### src/rtl/rom_access_arbiter_pkg.sv
// Shared definitions for the PW/ID ROM access arbiter: state encoding,
// default ROM geometry and requester indices.
package rom_access_arbiter_pkg;

  typedef enum logic {
    IDLE = 1'b0,
    WAIT = 1'b1
  } state_e;

  localparam int unsigned PW_ADDR_W = 5;
  localparam int unsigned PW_DATA_W = 24;
  localparam int unsigned PW_LAT    = 3;

  localparam int unsigned REQ_PW  = 0;
  localparam int unsigned REQ_ID  = 1;
  localparam int unsigned REQ_CFG = 2;

  localparam int unsigned CNT_W = 4;

endpackage

### src/rtl/rom_access_arbiter_rr_pick.sv
// Round-robin picker: first set request bit after 'last', wrapping modulo NREQ.
module rom_access_arbiter_rr_pick #(
  parameter int unsigned NREQ  = 3,
  parameter int unsigned IDX_W = $clog2(NREQ)
) (
  input  logic [NREQ-1:0]  req,
  input  logic [IDX_W-1:0] last,
  output logic             any,
  output logic [IDX_W-1:0] winner
);

  int idx;

  // Scan from farthest to nearest so the nearest set bit after 'last' wins.
  always_comb begin
    any    = |req;
    winner = last;
    idx    = 0;
    for (int i = int'(NREQ); i >= 1; i--) begin
      idx = int'(last) + i;
      if (idx >= int'(NREQ)) begin
        idx = idx - int'(NREQ);
      end
      if (req[idx[IDX_W-1:0]]) begin
        winner = idx[IDX_W-1:0];
      end
    end
  end

endmodule

### src/rtl/rom_access_arbiter.sv
// Shares one fixed-latency synchronous ROM port between NREQ requesters,
// granting round-robin and returning the captured word to the owner.
module rom_access_arbiter
  import rom_access_arbiter_pkg::*;
#(
  parameter int unsigned NREQ   = 3,
  parameter int unsigned ADDR_W = PW_ADDR_W,
  parameter int unsigned DATA_W = PW_DATA_W,
  parameter int unsigned LAT    = PW_LAT
) (
  input  logic                   clk,
  input  logic                   rst,
  input  logic [NREQ-1:0]        req,
  input  logic [NREQ*ADDR_W-1:0] req_addr,
  output logic [NREQ-1:0]        gnt,
  output logic [NREQ-1:0]        rsp_valid,
  output logic [DATA_W-1:0]      rsp_data,
  output logic                   busy,
  output logic [ADDR_W-1:0]      rom_addr,
  input  logic [DATA_W-1:0]      rom_q
);

  localparam int unsigned IDX_W = $clog2(NREQ);

  state_e             state_q, state_d;
  logic [CNT_W-1:0]   cnt_q, cnt_d;
  logic [IDX_W-1:0]   last_q, last_d;
  logic [IDX_W-1:0]   owner_q, owner_d;
  logic [NREQ-1:0]    gnt_q, gnt_d;
  logic [NREQ-1:0]    rsp_valid_q, rsp_valid_d;
  logic [DATA_W-1:0]  rsp_data_q, rsp_data_d;
  logic [ADDR_W-1:0]  rom_addr_q, rom_addr_d;

  logic               pick_any;
  logic [IDX_W-1:0]   pick_idx;

  rom_access_arbiter_rr_pick #(
    .NREQ  (NREQ),
    .IDX_W (IDX_W)
  ) u_rr_pick (
    .req    (req),
    .last   (last_q),
    .any    (pick_any),
    .winner (pick_idx)
  );

  always_comb begin
    state_d     = state_q;
    cnt_d       = cnt_q;
    last_d      = last_q;
    owner_d     = owner_q;
    rom_addr_d  = rom_addr_q;
    rsp_data_d  = rsp_data_q;
    gnt_d       = '0;
    rsp_valid_d = '0;
    unique case (state_q)
      IDLE: begin
        if (pick_any) begin
          rom_addr_d        = req_addr[int'(pick_idx)*int'(ADDR_W) +: ADDR_W];
          gnt_d[pick_idx]   = 1'b1;
          owner_d           = pick_idx;
          last_d            = pick_idx;
          cnt_d             = CNT_W'(LAT - 1);
          state_d           = WAIT;
        end
      end
      WAIT: begin
        // Requests are ignored here; the ROM address stays put for the whole access.
        if (cnt_q != '0) begin
          cnt_d = cnt_q - CNT_W'(1);
        end else begin
          rsp_data_d           = rom_q;
          rsp_valid_d[owner_q] = 1'b1;
          state_d              = IDLE;
        end
      end
    endcase
  end

  always_ff @(posedge clk) begin
    if (!rst) begin
      state_q     <= IDLE;
      cnt_q       <= '0;
      last_q      <= IDX_W'(NREQ - 1);
      owner_q     <= '0;
      gnt_q       <= '0;
      rsp_valid_q <= '0;
      rsp_data_q  <= '0;
      rom_addr_q  <= '0;
    end else begin
      state_q     <= state_d;
      cnt_q       <= cnt_d;
      last_q      <= last_d;
      owner_q     <= owner_d;
      gnt_q       <= gnt_d;
      rsp_valid_q <= rsp_valid_d;
      rsp_data_q  <= rsp_data_d;
      rom_addr_q  <= rom_addr_d;
    end
  end

  assign gnt       = gnt_q;
  assign rsp_valid = rsp_valid_q;
  assign rsp_data  = rsp_data_q;
  assign rom_addr  = rom_addr_q;
  assign busy      = (state_q == WAIT);

endmodule

### config.mk
export PLATFORM = asap7
export DESIGN_NAME = rom_access_arbiter
export DESIGN_NICKNAME = d
export VERILOG_FILES = /design/src/rtl/rom_access_arbiter_pkg.sv /design/src/rtl/rom_access_arbiter_rr_pick.sv /design/src/rtl/rom_access_arbiter.sv
export SDC_FILE = /design/constraint.sdc
export NUM_CORES = 1
export LEC_CHECK = 0
export ABC_AREA = 1
export BUFFER_PORTS_ARGS = -buffer_cell BUFx2_ASAP7_75t_R
export CAP_MARGIN = 10
export CORE_MARGIN = 2
export CORE_UTILIZATION = 30
export CORNER = BC
export DETAILED_ROUTE_END_ITERATION = 8
export SYNTH_ARGS = -nofsm -noshare
export SYNTH_HDL_FRONTEND = slang
export SYNTH_SLANG_ARGS = --single-unit
### constraint.sdc
# times in ps, capacitances in fF
create_clock -name clk -period 470 [get_ports clk]
set_input_delay 47 -clock clk [delete_from_list [all_inputs] [get_ports clk]]
set_output_delay 47 -clock clk [all_outputs]
set_load 10 [all_outputs]
==> metrics.txt, run 1 <==
WP depth 5; cell area power density 12100 nW/um^2; Final period util 49.2%; Synth Register Bits 43; area grow syn2layout 25.9%; I/O pin count 80; drt wl/cell 1.70 um; Clk pwr share 17.9%; Fin Hold WS 17.2 ps; die width 14.0 um; hold crit path type in2reg; Layout Skew 4.93 ps; CTS max path bufs 2; Worst Path Required 503 ps; Setup TNS Final 0 ps; ys async rst share 0%; Seq/Total Area, Yosys 41.7%; Post-Syn Nets 290; HPWL Detailed 531 um; Combinational Power Share 43.4%; Initial Util 31.1%; clock sink count 43; First-pass DRT Iterations 4; Vias/cell 5.43; Root Driver BUFx2; final setup fails 0; Buffers on Ports 79; Die H 14.0 um; CTS Buf Count 5; Fmax 4330 MHz; crit-path cells AND3x1 -> NAND2x1 -> INVx1 -> BUFx3 -> OA21x2; RSZ-0062 raised after global routing no; Avg Inst Size Synth 0.122 um^2; outcome complete, no violations; final net count 366; dominant synthesized flop cell DFFHQNx1; Setup crit start cnt_q[0]$_SDFFE_PN0P_; Worst VDD drop 0.00250 V; core area 96.6 um^2; reg2reg path depth 5; total gr overflow 0; reg2reg start cnt_q[0]$_SDFFE_PN0P_; Reg-to-Reg End rsp_data[4]$_SDFFE_PN0P_; CP Buf/Inv Count 2; H-Tree Depth 2; Int Power 0.270 mW; Switch Pwr 0.189 mW; # diodes 0; area post-placement 37.1 um^2; Post CTS Setup Buffer Count 0; Flop pwr share 38.7%; largest net degree at the start of global routing 36; Setup crit end kind register; Cell Area, Synth 30.1 um^2; Antenna Nets Post-Route 0; CP top delay family simple AND/OR/NAND/NOR gates; r2r setup slk 239 ps; vias in the first global route 2021; Final Wtd Congestion 0.521; Synth cell types 23; CTS tree done; fraction of layout cells with a size suffix above 1 48.9%; worst-margin pin slew 138 ps; slowest CP cell DFFHQNx1; startpoint types register; Net Sw Frac 41.2%; largest incremental delay on the critical path 53 ps; Vias 2143; Max Slew Vio Count 0; final core utilization 39.2%; Synthesis Warnings 1; DRT Wirelength 673 um; post-route cell area 37.8 um^2; # resized after CTS 0; P_leak 21.4 nW; Starting DRT DRC Count 49; synthesized instance count 246; first-pass GRT wire length 1080 um; Final min period 231 ps; Max-slew headroom 56.8%; worst path arrival time 264 ps; critical path fanouts, max 27; worst-skew pair later-pin latency 42 ps; std cell rows 36; CTS Hold Bufs 0; Setup Crit Path Kind reg2reg; GRT Total Usage 4.29%; DRC Markers 0; Worst Setup EP rsp_data[4]$_SDFFE_PN0P_; Die Area 196 um^2; Worst-path clk slew 32 ps; Max-Cap Viols 0; Hold Vio Cnt, Final 0
[routing by layer]
metal	wire [um]	GRT usage [%]
M5	33	1.79
M7	0	0
M6	0	0
M4	94	3.00
M2	295	10.1
M3	249	6.51
[layout by cell type (no fill, tap or decap), types with 3 or more instances in the layout]
cell type / synthesis / routed
NOR3x1: 5 / 5
NAND2x1: 5 / 5
AO21x1: 8 / 8
AND3x1: 8 / 8
AND2x2: 3 / 3
DFFHQNx1: 43 / 43
OA21x2: 55 / 55
AOI21x1: 16 / 16
BUFx2: 9 / 84
NOR2x1: 16 / 16
INVx1: 58 / 58
NOR2x2: 3 / 3
[flip-flops by register name, indices dropped and copies added (netlist names)]
register / flops
owner_q: 1
last_q: 2
gnt: 3
cnt_q: 4
busy: 1
rsp_valid: 3
rsp_data: 24
rom_addr: 5
[synthesized netlist by cell type (3+ instances only)]
library cell	n	area, um^2
BUFx2	9	0.656
OA21x2	55	5.61
INVx1	58	2.54
DFFHQNx1	43	12.5
NOR3x1	5	0.802
AOI21x1	16	1.87
NOR2x1	16	1.40
NOR2x2	3	0.437
NAND2x1	5	0.437
AND3x1	8	0.700
AO21x1	8	0.700
AND2x2	3	0.262
[how the worst min path moves through the flow]
| stage | to | cells past startpoint | startpoint |
|---|---|---|---|
| finish | rom_addr[2]$_SDFFE_PN0P_ | 3 | req_addr[7] |
| global route | rom_addr[2]$_SDFFE_PN0P_ | 3 | req_addr[7] |
| CTS | rom_addr[1]$_SDFFE_PN0P_ | 3 | req_addr[6] |
| detailed placement | cnt_q[3]$_SDFFE_PN0P_ | 2 | cnt_q[3]$_SDFFE_PN0P_ |
| global placement | cnt_q[3]$_SDFFE_PN0P_ | 2 | cnt_q[3]$_SDFFE_PN0P_ |
| floorplan | cnt_q[3]$_SDFFE_PN0P_ | 2 | cnt_q[3]$_SDFFE_PN0P_ |
[area by class of cell]
type | count | area, um^2
clock buffers | 7 | 0.714
inverters | 61 | 2.74
clock inverters | 1 | 0.0729
multi-input cells | 131 | 13.8
flip-flops and latches | 43 | 12.5
fillers | 517 | 58.7
well taps | 72 | 2.10
repair buffers | 80 | 5.85
[worst reg2reg max path: stages (launching register included)]
cell	delay [ps]
DFFHQNx1	53
AND3x1	30
NAND2x1	51
INVx1	28
BUFx3	32
OA21x2	30
[power groups by stage]
stage	Sequential, mW	Combinational (mW)	Clock, mW
after CTS	0.178	0.201	0.0846
after detailed placement	0.183	0.201	0
after global placement	0.183	0.200	0
after global routing	0.179	0.209	0.0880
after floorplan	0.180	0.171	0
final	0.178	0.199	0.0823
[cell families (layout without fill, tap and decap cells)]
| family | after synthesis | in the layout | share of synthesized area, % |
|---|---|---|---|
| AOI/OAI and AO/OA | 81 | 81 | 28.0 |
| DFF | 43 | 43 | 41.7 |
| xor gates and xnor gates | 2 | 2 | 1.12 |
| and+or+nand+nor | 48 | 48 | 16.9 |
| buffers and inverters | 72 | 149 | 12.3 |
[per-stage QoR]
| step | total power [mW] | setup slack [ps] | cells |
|---|---|---|---|
| 2_1_floorplan | 0.351 | 253 | 246 |
| 3_3_place_gp | 0.384 | 237 | 387 |
| 3_5_place_dp | 0.384 | 235 | 387 |
| 4_1_cts | 0.464 | 238 | 395 |
| 5_1_grt | 0.476 | 226 | 395 |
| 6_report | 0.459 | 239 | 395 |
Power figures use the tool's default switching activity.
==> inputs of run 2 (changes only) <==
Settings changed: ABC_AREA 1 to 0.
Clock period 470 ps to 215 ps, I/O delays scaled along.
==> run 2 against run 1 <==
Die area shrank 4.9%. Register-to-register slack lost 220 ps. Synthesized cell count decreased by 9.8%. Highest routed layer unchanged. Design area decreased by 5.0%. Global-route usage down 0.078 points. Non-clock buffer count is 5 higher.
==> metrics.txt, run 2 <==
Worst Path Required 253 ps; final setup fails 0; CTS Hold Bufs 0; drt wl/cell 1.78 um; Reg-to-Reg End rsp_data[9]$_SDFFE_PN0P_; Final period util 89.1%; worst-margin pin slew 96.1 ps; worst-skew pair later-pin latency 40 ps; most common cell after layout, fill and taps aside BUFx2; Die H 13.7 um; Setup TNS Final 0 ps; Die Area 187 um^2; Final Power 0.837 mW; worst path arrival time 230 ps; Antenna Nets Post-Route 0; DRC Markers 0; top area cells in the synthesized netlist DFFHQNx1 45%, OA211x2 12%, OR2x2 8.4%; std cell rows 35; Final min period 192 ps; final core utilization 39.8%; reg2reg start cnt_q[1]$_SDFFE_PN0P_; Buffers on Ports 79; Vias 2175; Endpoint, Worst Hold rom_addr[4]$_SDFFE_PN0P_; Root Driver BUFx2; largest incremental delay on the critical path 47 ps; Vias/cell 5.83; cell taking the most area after synthesis DFFHQNx1; Combinational Power Share 36.4%; ys async rst share 0%; cell mode on critical path OR2x2; Hold Vio Cnt, Final 0; Seq/Total Area, Yosys 44.8%; Final Wtd Congestion 0.515; max FFs per register 24; Max-Cap Viols 0; Int Power 0.542 mW; Hold Startpoint req_addr[4]; Worst VDD drop 0.00531 V; top-count cell post-synth INVx1; Post-synth top cells 48 x INVx1, 43 x DFFHQNx1, 29 x OA211x2, 27 x OR2x2, 13 x OA21x2; reg2reg path depth 5; # diodes 0; Max Slew Vio Count 0; Clk pwr share 20.5%; Starting DRT DRC Count 72; hold crit path type in2reg; dominant synthesized flop cell DFFHQNx1; Layout Skew 4.19 ps; vias in the first global route 2031; r2r setup slk 23 ps; largest net degree at the start of global routing 43; Initial Util 31.0%; Placed Cells 366; I/O pin count 80; Setup crit start cnt_q[1]$_SDFFE_PN0P_; Setup crit end kind register; area of the multi-input gates 12.3 um^2; cell area power density 23300 nW/um^2; Synth Register Bits 43; area grow syn2layout 28.4%; slowest CP cell DFFHQNx1; # resized after CTS 0; DRT M2 WL 267 um; Switch Pwr 0.295 mW; RSZ-0062 raised after global routing no; critical path fanouts, max 27; CTS Buf Count 5; Synth cell types 21; Non-Filler Instances 373; die width 13.7 um; Worst-path clk slew 30 ps; Cell Area, Synth 28.0 um^2; H-Tree Depth 2; Net Sw Frac 35.2%; area share of the largest cell type after synthesis 44.8%; M4 WL 74 um; First-pass DRT Iterations 3; Worst Hold Path Cells 3; crit-path cells INVx1 -> OR4x1 -> OR2x2 -> OR2x2 -> OA211x2; clock sink count 43; CP top delay family simple AND/OR/NAND/NOR gates; Setup Crit Path Kind reg2reg; first-pass GRT wire length 1000 um; Flop pwr share 43.1%; GRT Total Usage 4.21%; CTS tree done; WL M3 265 um; final net count 347; Seq. cell area 12.5 um^2; startpoint types register; fraction of layout cells with a size suffix above 1 56.1%; P_leak 22.2 nW; HPWL Detailed 522 um; Max-slew headroom 70.0%; Fmax 5220 MHz; core area 90.3 um^2; most frequent cells in the layout 84 x BUFx2, 48 x INVx1, 43 x DFFHQNx1, 29 x OA211x2, 27 x OR2x2; Avg Inst Size Synth 0.126 um^2; synthesized instance count 222; CTS max path bufs 2; Fillers 463; CP Buf/Inv Count 1; Post-Syn Nets 266; total gr overflow 0; Post CTS Setup Buffer Count 0; DRT Wirelength 664 um; Synthesis Warnings 1; outcome complete, no violations
## run 2: area by class of cell
cell class,count,share of cell area [%]
tap,70,5.68
sequential,43,34.9
timing repair buffer,85,17.5
clock buffer,7,1.99
multi-input combinational,120,34.1
inverter,48,5.84
## run 2: worst max-delay path by stage
stage	to	cells past startpoint
floorplan	rsp_data[18]$_SDFFE_PN0P_	7
global placement	rsp_data[13]$_SDFFE_PN0P_	5
detailed placement	rsp_data[20]$_SDFFE_PN0P_	5
CTS	rsp_data[14]$_SDFFE_PN0P_	5
global route	rsp_data[9]$_SDFFE_PN0P_	5
finish	rsp_data[9]$_SDFFE_PN0P_	5
## run 2: kinds of logic (layout without fill, tap and decap cells)
group / after synthesis / count (layout) / share of synthesized area, %
AOI/OAI and AO/OA: 61 / 61 / 24.3
xor gates and xnor gates: 1 / 1 / 0.573
and+or+nand+nor: 57 / 57 / 18.4
adders and majority gates: 1 / 1 / 0.469
buffers and inverters: 59 / 140 / 11.4
DFF: 43 / 43 / 44.8
## run 2: power groups by stage
| stage | Combinational (mW) | Sequential, mW | Clock [mW] |
|---|---|---|---|
| after CTS | 0.308 | 0.361 | 0.175 |
| final | 0.304 | 0.361 | 0.172 |
| after detailed placement | 0.307 | 0.373 | 0 |
| after global placement | 0.306 | 0.373 | 0 |
| after global routing | 0.317 | 0.363 | 0.184 |
| after floorplan | 0.244 | 0.373 | 0 |
## run 2: per-layer routing
metal / vias up / track usage [%] / part of all wire, %
M1: 896 / - / -
M2: 1112 / 9.52 / 40
M3: 120 / 7.15 / 40
M4: 47 / 2.26 / 11
M5: 0 / 1.94 / 8.3
M6: 0 / 0 / 0
M7: - / 0 / 0
## run 2: tightest hold or removal path: cells and delay by family
kind,cells,cell delay [ps]
AO/OA/AOI/OAI,1,15
buffers and inverters,1,10
AND/OR/NAND/NOR,1,13
## run 2: stage by stage
stage	setup WS (ps)	hold slack, ps	instance area, um^2
2_1_floorplan	30.3	32.1	28.0
3_3_place_gp	22.8	45.4	35.2
3_5_place_dp	21.5	44.4	35.2
4_1_cts	24.2	5.26	35.9
5_1_grt	15.3	2.99	35.9
6_report	23.5	5.98	35.9
==> inputs of run 3 (changes only) <==
Settings changed: HOLD_SLACK_MARGIN from default to 5.0, PLACE_DENSITY_LB_ADDON from default to 0.12.
==> run 3 against run 2 <==
Flip-flop and latch count unchanged. First-iteration DRC count down 44%. Sequential share of layout area down 0.39 points. Die area unchanged. Final cell count up 1.3%.
==> metrics.txt, run 3 (synthesis results as in run 2) <==
post-route setup slack 20.3 ps; CTS max path bufs 2; post-route cell area 36.3 um^2; area grow syn2layout 29.8%; Die H 13.7 um; Placed Cells 365; GRT Total Usage 4.33%; Root Driver BUFx2; drt wl/cell 1.79 um; Non-Filler Instances 378; # resized after CTS 0; worst-skew pair later-pin latency 40 ps; Final Wtd Congestion 0.502; Flop pwr share 42.6%; DRT Wirelength 677 um; worst path arrival time 235 ps; first-pass GRT wire length 1010 um; Switch Pwr 0.300 mW; Vias/cell 5.81; Fmax 5140 MHz; Final period util 90.6%; Placement Setup Slack 20.2 ps; Max Slew Vio Count 0; startpoint types register; # diodes 0; Initial Util 31.0%; largest net degree at the start of global routing 43; max FFs per register 24; P_leak 22.5 nW; final net count 351; Final min period 195 ps; First-pass DRT Iterations 3; Hold Vio Cnt, Final 0; Vias 2195; most frequent cells in the layout 89 x BUFx2, 48 x INVx1, 43 x DFFHQNx1, 29 x OA211x2, 27 x OR2x2; H-Tree Depth 2; die width 13.7 um; fraction of layout cells with a size suffix above 1 56.8%; Setup Crit Path Kind reg2reg; Die Area 187 um^2; Worst VDD drop 0.00491 V; Worst-path clk slew 30 ps; RSZ-0062 raised after global routing no; Setup crit end kind register; Net Sw Frac 35.4%; cell area power density 23300 nW/um^2; worst-margin pin slew 102 ps; CTS tree done; CTS Buf Count 5; vias in the first global route 2049; Setup TNS Final 0 ps; WL M3 277 um; Starting DRT DRC Count 40; outcome complete, no violations; Clk pwr share 21.2%; Layout Skew 3.75 ps; critical path fanouts, max 27; Fillers 515; I/O pin count 80; core area 90.3 um^2; HPWL Detailed 520 um; Max-slew headroom 68.0%; Int Power 0.547 mW; total gr overflow 0; Max-Cap Viols 0; most common cell after layout, fill and taps aside BUFx2; Antenna Nets Post-Route 0; hold crit path type in2reg; M4 WL 73 um; DRC Markers 0; clock sink count 43; DRT M2 WL 251 um; Worst Path Required 255 ps; final setup fails 0; Combinational Power Share 36.2%; Buffers on Ports 79; std cell rows 35; area post-placement 35.2 um^2
-- run 3: per-stage QoR --
step           power (mW)  utilization [%]  hold WS (ps)
2_1_floorplan       0.617                -          32.1
6_report            0.846             40.2          9.13
3_3_place_gp        0.680             39.0          45.3
3_5_place_dp        0.681             39.0          44.8
4_1_cts             0.854             40.1          5.38
5_1_grt             0.873             40.2          6.49
-- run 3: final cells by class --
type / instances / area [um^2] / area share (%)
Clock buffer: 7 / 0.714 / 1.97
Clock inverter: 1 / 0.0729 / 0.201
Inverter: 48 / 2.10 / 5.78
Multi-Input combinational cell: 120 / 12.3 / 33.7
Sequential cell: 43 / 12.5 / 34.5
Tap cell: 70 / 2.04 / 5.62
Timing Repair Buffer: 89 / 6.62 / 18.2
-- run 3: critical path: stages (launching register included) --
cell,delay (ps)
DFFHQNx1,47
INVx1,10
OR4x1,34
OR2x2,39
OR2x2,28
OA211x2,25
-- run 3: final timing paths --
| check | cells past startpoint | startpoint | endpoint | slack, ps |
|---|---|---|---|---|
| worst max register to register | 5 | cnt_q[1]$_SDFFE_PN0P_ | rsp_data[12]$_SDFFE_PN0P_ | 20 |
| worst min-delay path | 3 | req_addr[5] | rom_addr[0]$_SDFFE_PN0P_ | 9 |
| worst max-delay path | 5 | cnt_q[1]$_SDFFE_PN0P_ | rsp_data[12]$_SDFFE_PN0P_ | 20 |
| worst min register to register | 1 | owner_q[1]$_SDFFE_PN0P_ | rsp_valid[0]$_SDFF_PP0_ | 45 |
-- run 3: power by group through the flow --
| stage | Combinational [mW] | Clock [mW] | Sequential, mW |
|---|---|---|---|
| after CTS | 0.310 | 0.183 | 0.361 |
| final | 0.306 | 0.179 | 0.361 |
| after global placement | 0.307 | 0 | 0.373 |
| after floorplan | 0.244 | 0 | 0.373 |
| after detailed placement | 0.308 | 0 | 0.373 |
| after global routing | 0.320 | 0.191 | 0.363 |
-- run 3: routing by layer --
| layer | GRT usage (%) | vias up | share of wire, % |
|---|---|---|---|
| M1 | - | 905 | - |
| M2 | 9.58 | 1100 | 37 |
| M3 | 7.17 | 126 | 41 |
| M4 | 2.07 | 62 | 11 |
| M5 | 2.71 | 2 | 11 |
| M6 | 0 | 0 | 0 |
| M7 | 0 | - | 0 |
-- run 3: timing repair --
action / 4_1_cts / 5_1_grt
hold buffers: 3 / 2
setup buffers: 0 / 0
hold endpoints to repair: 3 / 2
